==> config.mk <==
export PLATFORM = asap7
export DESIGN_NAME = timer_scheduler
export DESIGN_NICKNAME = d
export VERILOG_FILES = /design/src/rtl/timer_sched_pkg.sv /design/src/rtl/tick_gen.sv /design/src/rtl/timer_scheduler.sv
export SDC_FILE = /design/constraint.sdc
export NUM_CORES = 1
export LEC_CHECK = 0
export BUFFER_PORTS_ARGS = -buffer_cell BUFx2_ASAP7_75t_R
export CORE_MARGIN = 2
export CORE_UTILIZATION = 45
export CORNER = TC
export DETAILED_ROUTE_END_ITERATION = 7
export GPL_TIMING_DRIVEN = 0
export PLACE_DENSITY_LB_ADDON = 0.12
export SLEW_MARGIN = 25
export SYNTH_ARGS = -nofsm -noshare
export SYNTH_HDL_FRONTEND = slang
export SYNTH_SLANG_ARGS = --single-unit
==> constraint.sdc <==
# times in ps, capacitances in fF
create_clock -name clk_in -period 460 [get_ports clk_in]
set_input_delay 0 -clock clk_in [delete_from_list [all_inputs] [get_ports clk_in]]
set_output_delay 0 -clock clk_in [all_outputs]
set_load 2 [all_outputs]
==> src/rtl/timer_sched_pkg.sv <==
// -----------------------------------------------------------------------------
// timer_sched_pkg
//   Shared definitions for the timer scheduler: FSM state encoding, default
//   build parameters and the prescaler divide-ratio helper.
// -----------------------------------------------------------------------------
package timer_sched_pkg;

  typedef enum logic [1:0] {
    IDLE = 2'd0,
    LOAD = 2'd1,
    RUN  = 2'd2,
    DONE = 2'd3
  } state_t;

  localparam int CNT_W_DEFAULT   = 16;
  localparam int CLK_HZ_DEFAULT  = 100_000_000;
  localparam int TICK_HZ_DEFAULT = 1_000_000;

  // Clock cycles per tick. The ratio must be an integer >= 2.
  function automatic int calc_div(input int clk_hz, input int tick_hz);
    return clk_hz / tick_hz;
  endfunction

endpackage

==> src/rtl/tick_gen.sv <==
// -----------------------------------------------------------------------------
// tick_gen
//   Free-running prescaler. A counter runs 0..DIV-1 and wraps; tick_out is a
//   registered one-cycle pulse in the cycle after the counter sits at DIV-1,
//   so it fires once every DIV cycles. Nothing ever restarts it.
//
// Ports
//   clk_in   in  1  system clock
//   reset_n  in  1  asynchronous active-low reset
//   tick_out out 1  one-cycle pulse every DIV cycles
// -----------------------------------------------------------------------------
module tick_gen #(
  parameter int DIV = 100
) (
  input  logic clk_in,
  input  logic reset_n,
  output logic tick_out
);

  localparam int            PW   = (DIV > 1) ? $clog2(DIV) : 1;
  localparam logic [PW-1:0] LAST = PW'(DIV - 1);

  logic [PW-1:0] pcnt;

  // NOTE: clocked state uses non-blocking assignments so every flop samples
  // the pre-edge value of its neighbours, exactly as the hardware will.
  always_ff @(posedge clk_in or negedge reset_n) begin
    if (!reset_n) begin
      pcnt     <= '0;
      tick_out <= 1'b0;
    end else begin
      tick_out <= (pcnt == LAST);
      pcnt     <= (pcnt == LAST) ? '0 : pcnt + 1'b1;
    end
  end

endmodule

==> src/rtl/timer_scheduler.sv <==
// -----------------------------------------------------------------------------
// timer_scheduler
//   Shares one prescaled timebase and one down-counter among NREQ requesters.
//   A round-robin arbiter picks the next requester when idle; the owner's
//   delay (in ticks) is latched and counted down on tick_out, and a one-cycle
//   done pulse is issued to that owner on expiry. Dropping req aborts the
//   timing without a done. All outputs come straight from flops.
//
// Ports
//   clk_in   in  1            system clock (only clock)
//   reset_n  in  1            asynchronous active-low reset
//   req      in  NREQ         per-requester request level
//   len      in  NREQ*CNT_W   per-requester delay in ticks, slice i = req i
//   grant    out NREQ         one-hot level for the current owner
//   done     out NREQ         one-hot one-cycle pulse on expiry
//   busy     out 1            high whenever the FSM is not idle
//   tick_out out 1            free-running one-cycle pulse every DIV cycles
// -----------------------------------------------------------------------------
module timer_scheduler
  import timer_sched_pkg::*;
#(
  parameter int NREQ    = 4,
  parameter int CNT_W   = CNT_W_DEFAULT,
  parameter int CLK_HZ  = CLK_HZ_DEFAULT,
  parameter int TICK_HZ = TICK_HZ_DEFAULT
) (
  input  logic                  clk_in,
  input  logic                  reset_n,
  input  logic [NREQ-1:0]       req,
  input  logic [NREQ*CNT_W-1:0] len,
  output logic [NREQ-1:0]       grant,
  output logic [NREQ-1:0]       done,
  output logic                  busy,
  output logic                  tick_out
);

  localparam int DIV   = calc_div(CLK_HZ, TICK_HZ);
  localparam int IDX_W = (NREQ > 1) ? $clog2(NREQ) : 1;

  typedef logic [IDX_W-1:0] idx_t;

  state_t           state, state_nx;
  idx_t             idx, idx_nx;
  idx_t             rr, rr_nx;
  logic [CNT_W-1:0] remain, remain_nx;
  logic [NREQ-1:0]  grant_nx, done_nx;
  logic             tick;
  logic             found;
  idx_t             winner, cand;

  // Index after i, wrapping at NREQ (NREQ need not be a power of two).
  function automatic idx_t wrap_inc(input idx_t i);
    return (int'(i) == NREQ - 1) ? '0 : i + 1'b1;
  endfunction

  tick_gen #(
    .DIV (DIV)
  ) u_tick_gen (
    .clk_in   (clk_in),
    .reset_n  (reset_n),
    .tick_out (tick)
  );

  assign tick_out = tick;

  // Round-robin pick: first asserted req scanning upward from rr, wrapping.
  // NOTE: every variable written here gets a default before any branch, so
  // no path leaves a value "held" and no latch is inferred.
  always_comb begin
    found  = 1'b0;
    winner = rr;
    cand   = '0;
    for (int k = 0; k < NREQ; k++) begin
      cand = idx_t'((int'(rr) + k) % NREQ);
      if (!found && req[cand]) begin
        found  = 1'b1;
        winner = cand;
      end
    end
  end

  // Next-state logic. A dropped req in LOAD/RUN takes priority over expiry,
  // so an abort never produces done; rr still moves past the aborted index.
  always_comb begin
    state_nx  = state;
    idx_nx    = idx;
    rr_nx     = rr;
    remain_nx = remain;

    case (state)
      IDLE: begin
        if (found) begin
          idx_nx    = winner;
          remain_nx = len[int'(winner)*CNT_W +: CNT_W];
          state_nx  = LOAD;
        end
      end

      LOAD: begin
        if (!req[idx]) begin
          rr_nx    = wrap_inc(idx);
          state_nx = IDLE;
        end else if (remain == '0) begin
          state_nx = DONE;
        end else begin
          state_nx = RUN;
        end
      end

      RUN: begin
        if (!req[idx]) begin
          rr_nx    = wrap_inc(idx);
          state_nx = IDLE;
        end else if (tick) begin
          // remain stops at 1: the last tick moves to DONE instead.
          if (remain == CNT_W'(1)) state_nx = DONE;
          else                     remain_nx = remain - 1'b1;
        end
      end

      DONE: begin
        rr_nx    = wrap_inc(idx);
        state_nx = IDLE;
      end

      default: state_nx = IDLE;
    endcase
  end

  // Outputs are decoded from the next state so they can be registered
  // alongside it and still line up with the state they describe.
  always_comb begin
    grant_nx = '0;
    done_nx  = '0;
    if (state_nx != IDLE) grant_nx[idx_nx] = 1'b1;
    if (state_nx == DONE) done_nx[idx_nx]  = 1'b1;
  end

  always_ff @(posedge clk_in or negedge reset_n) begin
    if (!reset_n) begin
      state  <= IDLE;
      idx    <= '0;
      rr     <= '0;
      remain <= '0;
      grant  <= '0;
      done   <= '0;
      busy   <= 1'b0;
    end else begin
      state  <= state_nx;
      idx    <= idx_nx;
      rr     <= rr_nx;
      remain <= remain_nx;
      grant  <= grant_nx;
      done   <= done_nx;
      busy   <= (state_nx != IDLE);
    end
  end

endmodule
==> results of run 1 <==
-- worst paths after layout --
path | cells after the start | end | start | slack, ps
hold reg to reg | 0 | u_tick_gen.pcnt[0] | u_tick_gen.pcnt[0] | 54
hold / removal | 3 | u_tick_gen.pcnt[4] | reset_n | 1
min in group clk_in | 5 | remain[8] | len[56] | 3
max in group asynchronous | 3 | rr[0] | reset_n | 419
setup / recovery | 9 | remain[10] | rr[1] | 88
setup reg to reg | 9 | remain[10] | rr[1] | 88
-- logic make-up (layout without fill, tap and decap cells) --
family	count (synthesis)	in the layout	share of synthesized area
and+or+nand+nor	135	135	0.290
AOI/OAI and AO/OA	94	94	0.277
buffers and inverters	60	176	0.0823
DFF	39	39	0.332
xor gates and xnor gates	5	5	0.0180
other	1	39	0.000984
-- worst max-delay path, cell delays in order (launching register included) --
cell	delay [ps]
DFFASRHQNx1	87
INVx1	43
AO221x1	39
AO22x1	34
BUFx3	35
BUFx3	33
AO221x1	31
BUFx2	20
OAI22x1	13
BUFx2	21
-- through the flow --
step	instances	cell area, µm²	total power, W	worst slack, ps	utilization
floorplan	372	46.1	0.000530	148	-
global placement	520	53.8	0.000593	119	0.560
detailed placement	520	53.8	0.000597	119	0.560
CTS	560	56.7	0.000675	90.8	0.590
global route	560	56.7	0.000703	75.1	0.590
finish	560	56.7	0.000674	88.4	0.590
-- report_power, final --
part	switching (W)	internal, W	total, W
Clock	0.0000337	0.0000150	0.0000487
Sequential	0.0000342	0.000141	0.000176
Combinational	0.000248	0.000202	0.000450
-- layout by cell type, fill, tap and decap left out, types with 3 or more instances in the layout --
master and n:
AND5x1 5, OR3x1 7, NOR2x1 5, AOI21x1 16, INVx1 38, BUFx4f 3
AOI221x1 11, DFFASRHQNx1 39, OA21x2 9, AO21x1 11, BUFx3 9, AO22x1 3
OAI21x1 11, BUFx2 121, AND4x1 13, AND2x2 18, AO221x1 9, AO32x1 14
TIEHIx1 39, AND3x1 18, XOR2x2 3, AND3x2 5, NAND2x1 53
-- layer usage --
layer | GRT usage | vias to the layer above | share of wire
M6 | 0 | 0 | 0
M3 | 0.139 | 182 | 0.50
M5 | 0.0391 | 0 | 0.089
M1 | - | 1465 | -
M4 | 0.0191 | 73 | 0.070
M7 | 0 | - | 0
M2 | 0.131 | 2035 | 0.34
-- flip-flops by register name, summed over array words and instances, names as in the netlist --
signal	flops
done	4
rr	2
busy	1
idx	2
u_tick_gen.pcnt	7
grant	4
state	2
remain	16
u_tick_gen.tick_out	1
-- layout make-up --
class | count | area (µm²) | area share
buffer | 21 | 1.94 | 0.0342
tap | 72 | 2.10 | 0.0370
multi-input combinational | 234 | 26.0 | 0.458
sequential | 39 | 14.8 | 0.261
clock inverter | 2 | 0.146 | 0.00257
clock buffer | 6 | 0.437 | 0.00772
tie | 39 | 1.71 | 0.0301
inverter | 39 | 1.72 | 0.0303
timing repair buffer | 108 | 7.87 | 0.139
-- cells in the mapped netlist, types with 7 or more instances --
cell type     n  share of area
AND2x2       18          0.035
AND3x1       18          0.035
AND4x1       13          0.030
AO21x1       11          0.022
AO221x1       9          0.030
AO32x1       14          0.037
AOI21x1      16          0.042
AOI221x1     11          0.050
BUFx2         7          0.011
BUFx3         9          0.018
DFFASRHQNx1  39           0.33
INVx1        38          0.037
NAND2x1      53           0.10
OA21x2        9          0.021
OAI21x1      11          0.029
OR3x1         7          0.014
==> flow_summary.yaml, run 1 <==
die:
  ios: 80
  die-width_um: 13.9
  rows: 36
  die_h_um: 13.9
  fp.coreArea_um2: 96.1
  start_util: 0.463
  fp.dieArea_um2: 194
timing:
  max_slew_margin: 0.455
  finalSetupViolations: 0
  maxSlewViolCount: 0
  worst_pin_slew_ps: 174
  finalHoldViolations: 0
  min_period_ps: 372
  timing.fmax_mhz: 2690
  setup_tns_ps: 0
  rsz0062_at_grt: "no"
  period_share: 0.808
  holdWs_ps: 1.38
  clock_skew_ps: 4.95
grt:
  grt_pass1_wl_um: 1740
  overflow: 0
  grt_pass1_vias: 3709
  track_usage: 0.0675
  grt_max_degree: 40
power:
  p_leak_nw: 37.1
  vdd_ir_drop_max_v: 0.00380
  p_per_area_nw_per_um2: 11900
setup_path:
  cp.arrival_ps: 414
  critPathLaunchType: "flop"
  critPathRequiredTime_ps: 502
  critPathMaxFanout: 10
  cp-end-kind: "flop"
  critPathKind: "flop to flop"
placement:
  dp_hpwl_um: 859
  numPortBuffers: 76
  globalplace.congestion: 0.585
clock_tree:
  numCtsBuffers: 5
  cts_setup_buffers: 0
  cts_root_buffer: "BUFx2"
  clock_path_buffers: 2
  clock_sinks: 39
  clk_pin_slew_ps: 36
  post_cts_resized: 0
  clkLatencyLatePin_ps: 54
  htree_levels: 2
  tritoncts: "done"
  cts_hold_buf: 32
route:
  drc: 0
  via_count: 3755
  routed_wl_um: 1080
  first_pass_iters: 4
  post_drt_via_cell_ratio: 6.71
  wl_m2_um: 364
  drtIter0Drc: 78
  m3_length_um: 543
  wire_per_inst_um: 1.93
  m4_length_um: 76
  antenna_left: 0
logic_synthesis:
  async_flop_share: 1.00
  synth_area_um2: 44.5
  yosysSeqAreaShare: 0.332
  yosysWarningCount: 1
  yosys_register_bits: 39
  synth_cells: 334
  avgSynthCellArea_um2: 0.133
  ys.flop_type: "DFFASRHQNx1"
  synth_cell_types: 41
job:
  drv_cap: 0
finish:
  fill_cells: 565
  syn2layout_area_growth_pct: 27.5
  drive_gt1_frac: 0.379
  nets: 557
  diodes: 0
min_path:
  hold_path_class: "primary input to asynchronous set/reset pin"
status:
  outcome: "finished clean"
No activity file was read; power rests on OpenSTA's default activity.
==> run 2, diff against run 1 <==
- clock period: 460 -> 320 ps (I/O delays scaled with it)
==> run 2 against run 1 <==
Effect of this change: design area up 4.7%; sequential cell count unchanged; combinational power up 43%; sequential power up 39%; die area unchanged; wire length up 4.8%; final cell count up 5.9%; utilization up 2.7 points; via count up 4.8%; first-iteration DRC count up 26%; worst setup slack worse by 80 ps; critical endpoint is now remain[11].
==> flow_summary.yaml, run 2 (same netlist as run 1, synthesis figures left out) <==
timing:
  finalHoldViolations: 0
  timing.fmax_mhz: 3210
  clock_skew_ps: 5.50
  maxSlewViolCount: 0
  min_period_ps: 311
  max_slew_margin: 0.451
  period_share: 0.972
  rsz0062_at_grt: "yes"
  finalSetupViolations: 0
  setup_tns_ps: 0
  worst_pin_slew_ps: 176
grt:
  grt_pass1_vias: 3838
  track_usage: 0.0707
  grt_max_degree: 40
  overflow: 0
  grt_pass1_wl_um: 1820
power:
  vdd_ir_drop_max_v: 0.00526
  p_per_area_nw_per_um2: 16200
  p_int_w: 0.000509
  p_sw_frac: 0.470
  p_switching_w: 0.000452
  p_seq_frac: 0.255
  pwr-share-clk: 0.073
  p_leak_nw: 39.9
  pwr-share-comb: 0.672
finish:
  nets: 590
  most-common-layout-cells: "BUFx2, NAND2x1, DFFASRHQNx1, TIEHIx1, INVx1"
  fin_area_um2: 59.3
  final_util: 0.618
  largest_reg_flops: 16
  top_register: "remain"
  layout_commonest_cell: "BUFx2"
  drive_gt1_frac: 0.422
  top_regs: "remain: 16 flops, u_tick_gen.pcnt: 7 flops"
  fin_cells: 593
  syn2layout_area_growth_pct: 33.4
  diodes: 0
placement:
  numPortBuffers: 76
  globalplace.congestion: 0.585
  dp_hpwl_um: 859
  placedInstanceArea_um2: 53.8
  dpl.cell_count: 520
setup_path:
  critPathLaunchType: "flop"
  critPathMaxFanout: 10
  cp-end-kind: "flop"
  critPathRequiredTime_ps: 355
  worst_r2r_path_depth: 7
  timing.rr.start: "remain[3]"
  cp.arrival_ps: 346
  critPathKind: "flop to flop"
  timing.rr.end: "remain[11]"
  rrSetupSlack_ps: 9
die:
  ios: 80
  die-width_um: 13.9
  start_util: 0.463
  fp.dieArea_um2: 194
  rows: 36
  die_h_um: 13.9
  fp.coreArea_um2: 96.1
clock_tree:
  clk_pin_slew_ps: 38
  clkLatencyLatePin_ps: 55
  cts_root_buffer: "BUFx2"
  htree_levels: 2
  numCtsBuffers: 5
  clock_path_buffers: 2
  clock_sinks: 39
  tritoncts: "done"
route:
  first_pass_iters: 4
  antenna_left: 0
  via_count: 3936
  drtIter0Drc: 98
  drc: 0
  wire_per_inst_um: 1.91
  routed_wl_um: 1130
  post_drt_via_cell_ratio: 6.64
status:
  outcome: "finished clean"
job:
  drv_cap: 0
min_path:
  hold_path_class: "primary input to asynchronous set/reset pin"
==> run 2: how the worst max path moves through the flow <==
stage | from | end | slack [ps] | cells past startpoint
final | remain[3] | remain[11] | 9 | 7
after global routing | remain[2] | remain[5] | -2 | 7
after CTS | remain[8] | remain[11] | 0.2 | 7
after detailed placement | rr[1] | remain[2] | -21 | 7
after global placement | rr[1] | remain[7] | -21 | 7
after floorplan | rr[1] | remain[10] | 8 | 7
==> run 2: final cells by class <==
cell class | count | area (µm²)
Timing Repair Buffer | 141 | 10.4
Clock buffer | 6 | 0.437
Multi-Input combinational cell | 234 | 26.0
Tap cell | 72 | 2.10
Inverter | 39 | 1.74
Buffer | 21 | 2.03
Sequential cell | 39 | 14.8
Fill cell | 548 | 36.7
Clock inverter | 2 | 0.146
Tie cell | 39 | 1.71
==> run 2: repair_timing <==
item	in CTS	in global routing
endpoints found under the setup margin	22	19
gates resized for setup	0	4
pin swaps	0	1
hold endpoints to repair	53	0
hold buffers	57	0
setup buffers	5	3
==> run 2: worst max-delay path: stages, from the launching register on <==
cell and delay (ps):
DFFASRHQNx1 68, AND4x1 43, AND5x1 48, AND2x2 26
OAI21x1 29, BUFx6f 36, AND4x1 21, AOI211x1 15
==> run 2: routing by layer <==
metal / wire [µm] / GRT usage / vias to the layer above
M6: 0 / 0 / 0
M2: 364 / 0.135 / 2120
M1: - / - / 1531
M4: 77 / 0.0179 / 75
M3: 579 / 0.148 / 210
M7: 0 / 0 / -
M5: 111 / 0.0437 / 0
==> run 2: power groups by stage <==
stage                     registers (W)  clock network [W]  logic [W]
final                          0.000245          0.0000700   0.000645
after global routing           0.000248          0.0000752   0.000679
after CTS                      0.000245          0.0000715   0.000635
after detailed placement       0.000256                  0   0.000602
after global placement         0.000256                  0   0.000596
after floorplan                0.000249                  0   0.000513
==> run 2: per-stage QoR <==
stage	total power (W)	worst slack, ps	hold WS, ps
final	0.000960	8.83	1.00
after global routing	0.00100	-2.46	1.95
after CTS	0.000952	0.153	3.18
after detailed placement	0.000858	-21.5	39.6
after global placement	0.000852	-21.4	39.2
after floorplan	0.000762	7.65	-21.2
==> run 3, diff against run 2 <==
--- a/config.mk
+++ b/config.mk
@@ -11,2 +11,3 @@
 export CORNER = TC
+export CTS_CLUSTER_SIZE = 16
 export DETAILED_ROUTE_END_ITERATION = 7
==> constraint.sdc (replaced) <==
# times in ps, capacitances in fF
create_clock -name clk_in -period 320 [get_ports clk_in]
set_input_delay 48 -clock clk_in [delete_from_list [all_inputs] [get_ports clk_in]]
set_output_delay 48 -clock clk_in [all_outputs]
set_load 2 [all_outputs]
==> run 3 against run 2 <==
Effect of this change: final cell count decreased by 9.4%; utilization decreased by 4.2 points; wire length decreased by 5.2%; clock-buffer cell count unchanged; fmax down 0.28%; die area is the same; critical path depth did not move; highest routed layer unchanged.
==> flow_summary.yaml, run 3 (same netlist as run 1, synthesis figures left out) <==
placement:
  numPortBuffers: 76
  dpl.cell_count: 520
  globalplace.congestion: 0.585
  dp_hpwl_um: 859
die:
  fp.dieArea_um2: 194
  ios: 80
  start_util: 0.463
  die-width_um: 13.9
  rows: 36
  fp.coreArea_um2: 96.1
  die_h_um: 13.9
timing:
  period_share: 0.975
  timing.fmax_mhz: 3200
  maxSlewViolCount: 0
  finalSetupViolations: 0
  min_period_ps: 312
  max_slew_margin: 0.435
  worst_pin_slew_ps: 181
  finalHoldViolations: 0
  rsz0062_at_grt: "yes"
  clock_skew_ps: 5.47
  setup_tns_ps: 0
grt:
  track_usage: 0.0668
  grt_pass1_vias: 3533
  grt_max_degree: 40
  overflow: 0
  grt_pass1_wl_um: 1710
finish:
  top_regs: "remain: 16 flops, u_tick_gen.pcnt: 7 flops"
  top_register: "remain"
  layout_commonest_cell: "BUFx2"
  register_area_um2: 14.8
  drive_gt1_frac: 0.353
  most-common-layout-cells: "BUFx2, NAND2x1, DFFASRHQNx1, TIEHIx1, INVx1"
  largest_reg_flops: 16
  nets: 534
  fin_cells: 537
  syn2layout_area_growth_pct: 24.3
  diodes: 0
  fill_cells: 570
  multi_input_area_um2: 26.0
route:
  m4_length_um: 82
  wire_per_inst_um: 2.00
  antenna_left: 0
  drtIter0Drc: 102
  routed_wl_um: 1070
  m3_length_um: 549
  via_count: 3667
  post_drt_via_cell_ratio: 6.83
  wl_m2_um: 347
  first_pass_iters: 4
  drc: 0
setup_path:
  cp-end-kind: "flop"
  cpMaxStageDelayCell: "DFFASRHQNx1"
  cp_num_buf_inv: 1
  critPathMaxFanout: 10
  critPathKind: "flop to flop"
  path_cells: "AND4x1, AND5x1, AND2x2, OAI21x1, BUFx6f, AND4x1, AOI211x1"
  cp_common_cell: "AND4x1"
  cp.arrival_ps: 347
  crit_family: "simple AND/OR/NAND/NOR gates"
  critPathRequiredTime_ps: 355
  max_stage_delay_ps: 68
  critPathLaunchType: "flop"
clock_tree:
  clkLatencyLatePin_ps: 55
  tritoncts: "done"
  numCtsBuffers: 5
  clock_sinks: 39
  cts_root_buffer: "BUFx2"
  htree_levels: 2
  clock_path_buffers: 2
  clk_pin_slew_ps: 38
min_path:
  hold_path_class: "primary input to asynchronous set/reset pin"
power:
  vdd_ir_drop_max_v: 0.00521
  p_leak_nw: 36.2
  p_per_area_nw_per_um2: 17200
status:
  outcome: "finished clean"
job:
  drv_cap: 0
## run 3: cell types whose count changed in the layout (fill, tap and decap cells not counted), sizes merged
cell and delta:
BUF -56
## run 3: path summary, 6_finish.rpt
kind                                         start                  to  slack, ps  cells after the start
worst min register to register  u_tick_gen.pcnt[0]  u_tick_gen.pcnt[0]         54                      0
worst max register to register           remain[3]          remain[11]          8                      7
min in group clk_in                        len[58]          remain[10]         26                      4
worst min-delay path                       reset_n  u_tick_gen.pcnt[4]         18                      1
worst max-delay path                     remain[3]          remain[11]          8                      7
max in group asynchronous                  reset_n          remain[15]        261                      1
## run 3: what timing repair did
action / 4_1_cts / 5_1_grt
resized for setup: 0 / 4
pin swaps: 0 / 1
setup buffers: 5 / 4
hold buffers: 0 / 0
endpoints found under the setup margin: 22 / 19
## run 3: area by class of cell
cell class                      count  share of cell area
Inverter                           39              0.0314
Tie cell                           39              0.0309
Clock inverter                      2             0.00264
Buffer                             21              0.0367
Tap cell                           72              0.0380
Clock buffer                        6             0.00792
Multi-Input combinational cell    234               0.470
Sequential cell                    39               0.268
Timing Repair Buffer               85               0.115
## run 3: worst register-to-register path: stages (launching register included)
cell	delay, ps
DFFASRHQNx1	68
AND4x1	44
AND5x1	49
AND2x2	27
OAI21x1	29
BUFx6f	38
AND4x1	22
AOI211x1	15
## run 3: where the power goes
| part | internal (W) | switching, W |
|---|---|---|
| combinational | 0.000279 | 0.000359 |
| sequential | 0.000203 | 0.0000417 |
| clock | 0.0000216 | 0.0000485 |
## run 3: metrics by stage
| stage | hold slack (ps) | worst slack (ps) | total power, W | util | cell area [µm²] |
|---|---|---|---|---|---|
| global placement | 53.4 | -21.4 | 0.000852 | 0.560 | 53.8 |
| floorplan | 26.8 | 7.65 | 0.000762 | - | 46.1 |
| CTS | 24.5 | 0.153 | 0.000940 | 0.570 | 54.8 |
| finish | 17.8 | 7.96 | 0.000952 | 0.575 | 55.3 |
| global route | 21.4 | -2.46 | 0.000994 | 0.575 | 55.3 |
| detailed placement | 54.5 | -21.5 | 0.000858 | 0.560 | 53.8 |
## run 3: layer usage
layer,GRT usage,vias up,share of wire
M1,-,1419,-
M2,0.131,1967,0.32
M3,0.138,208,0.51
M4,0.0189,73,0.076
M5,0.0376,0,0.088
M6,0,0,0
M7,0,-,0
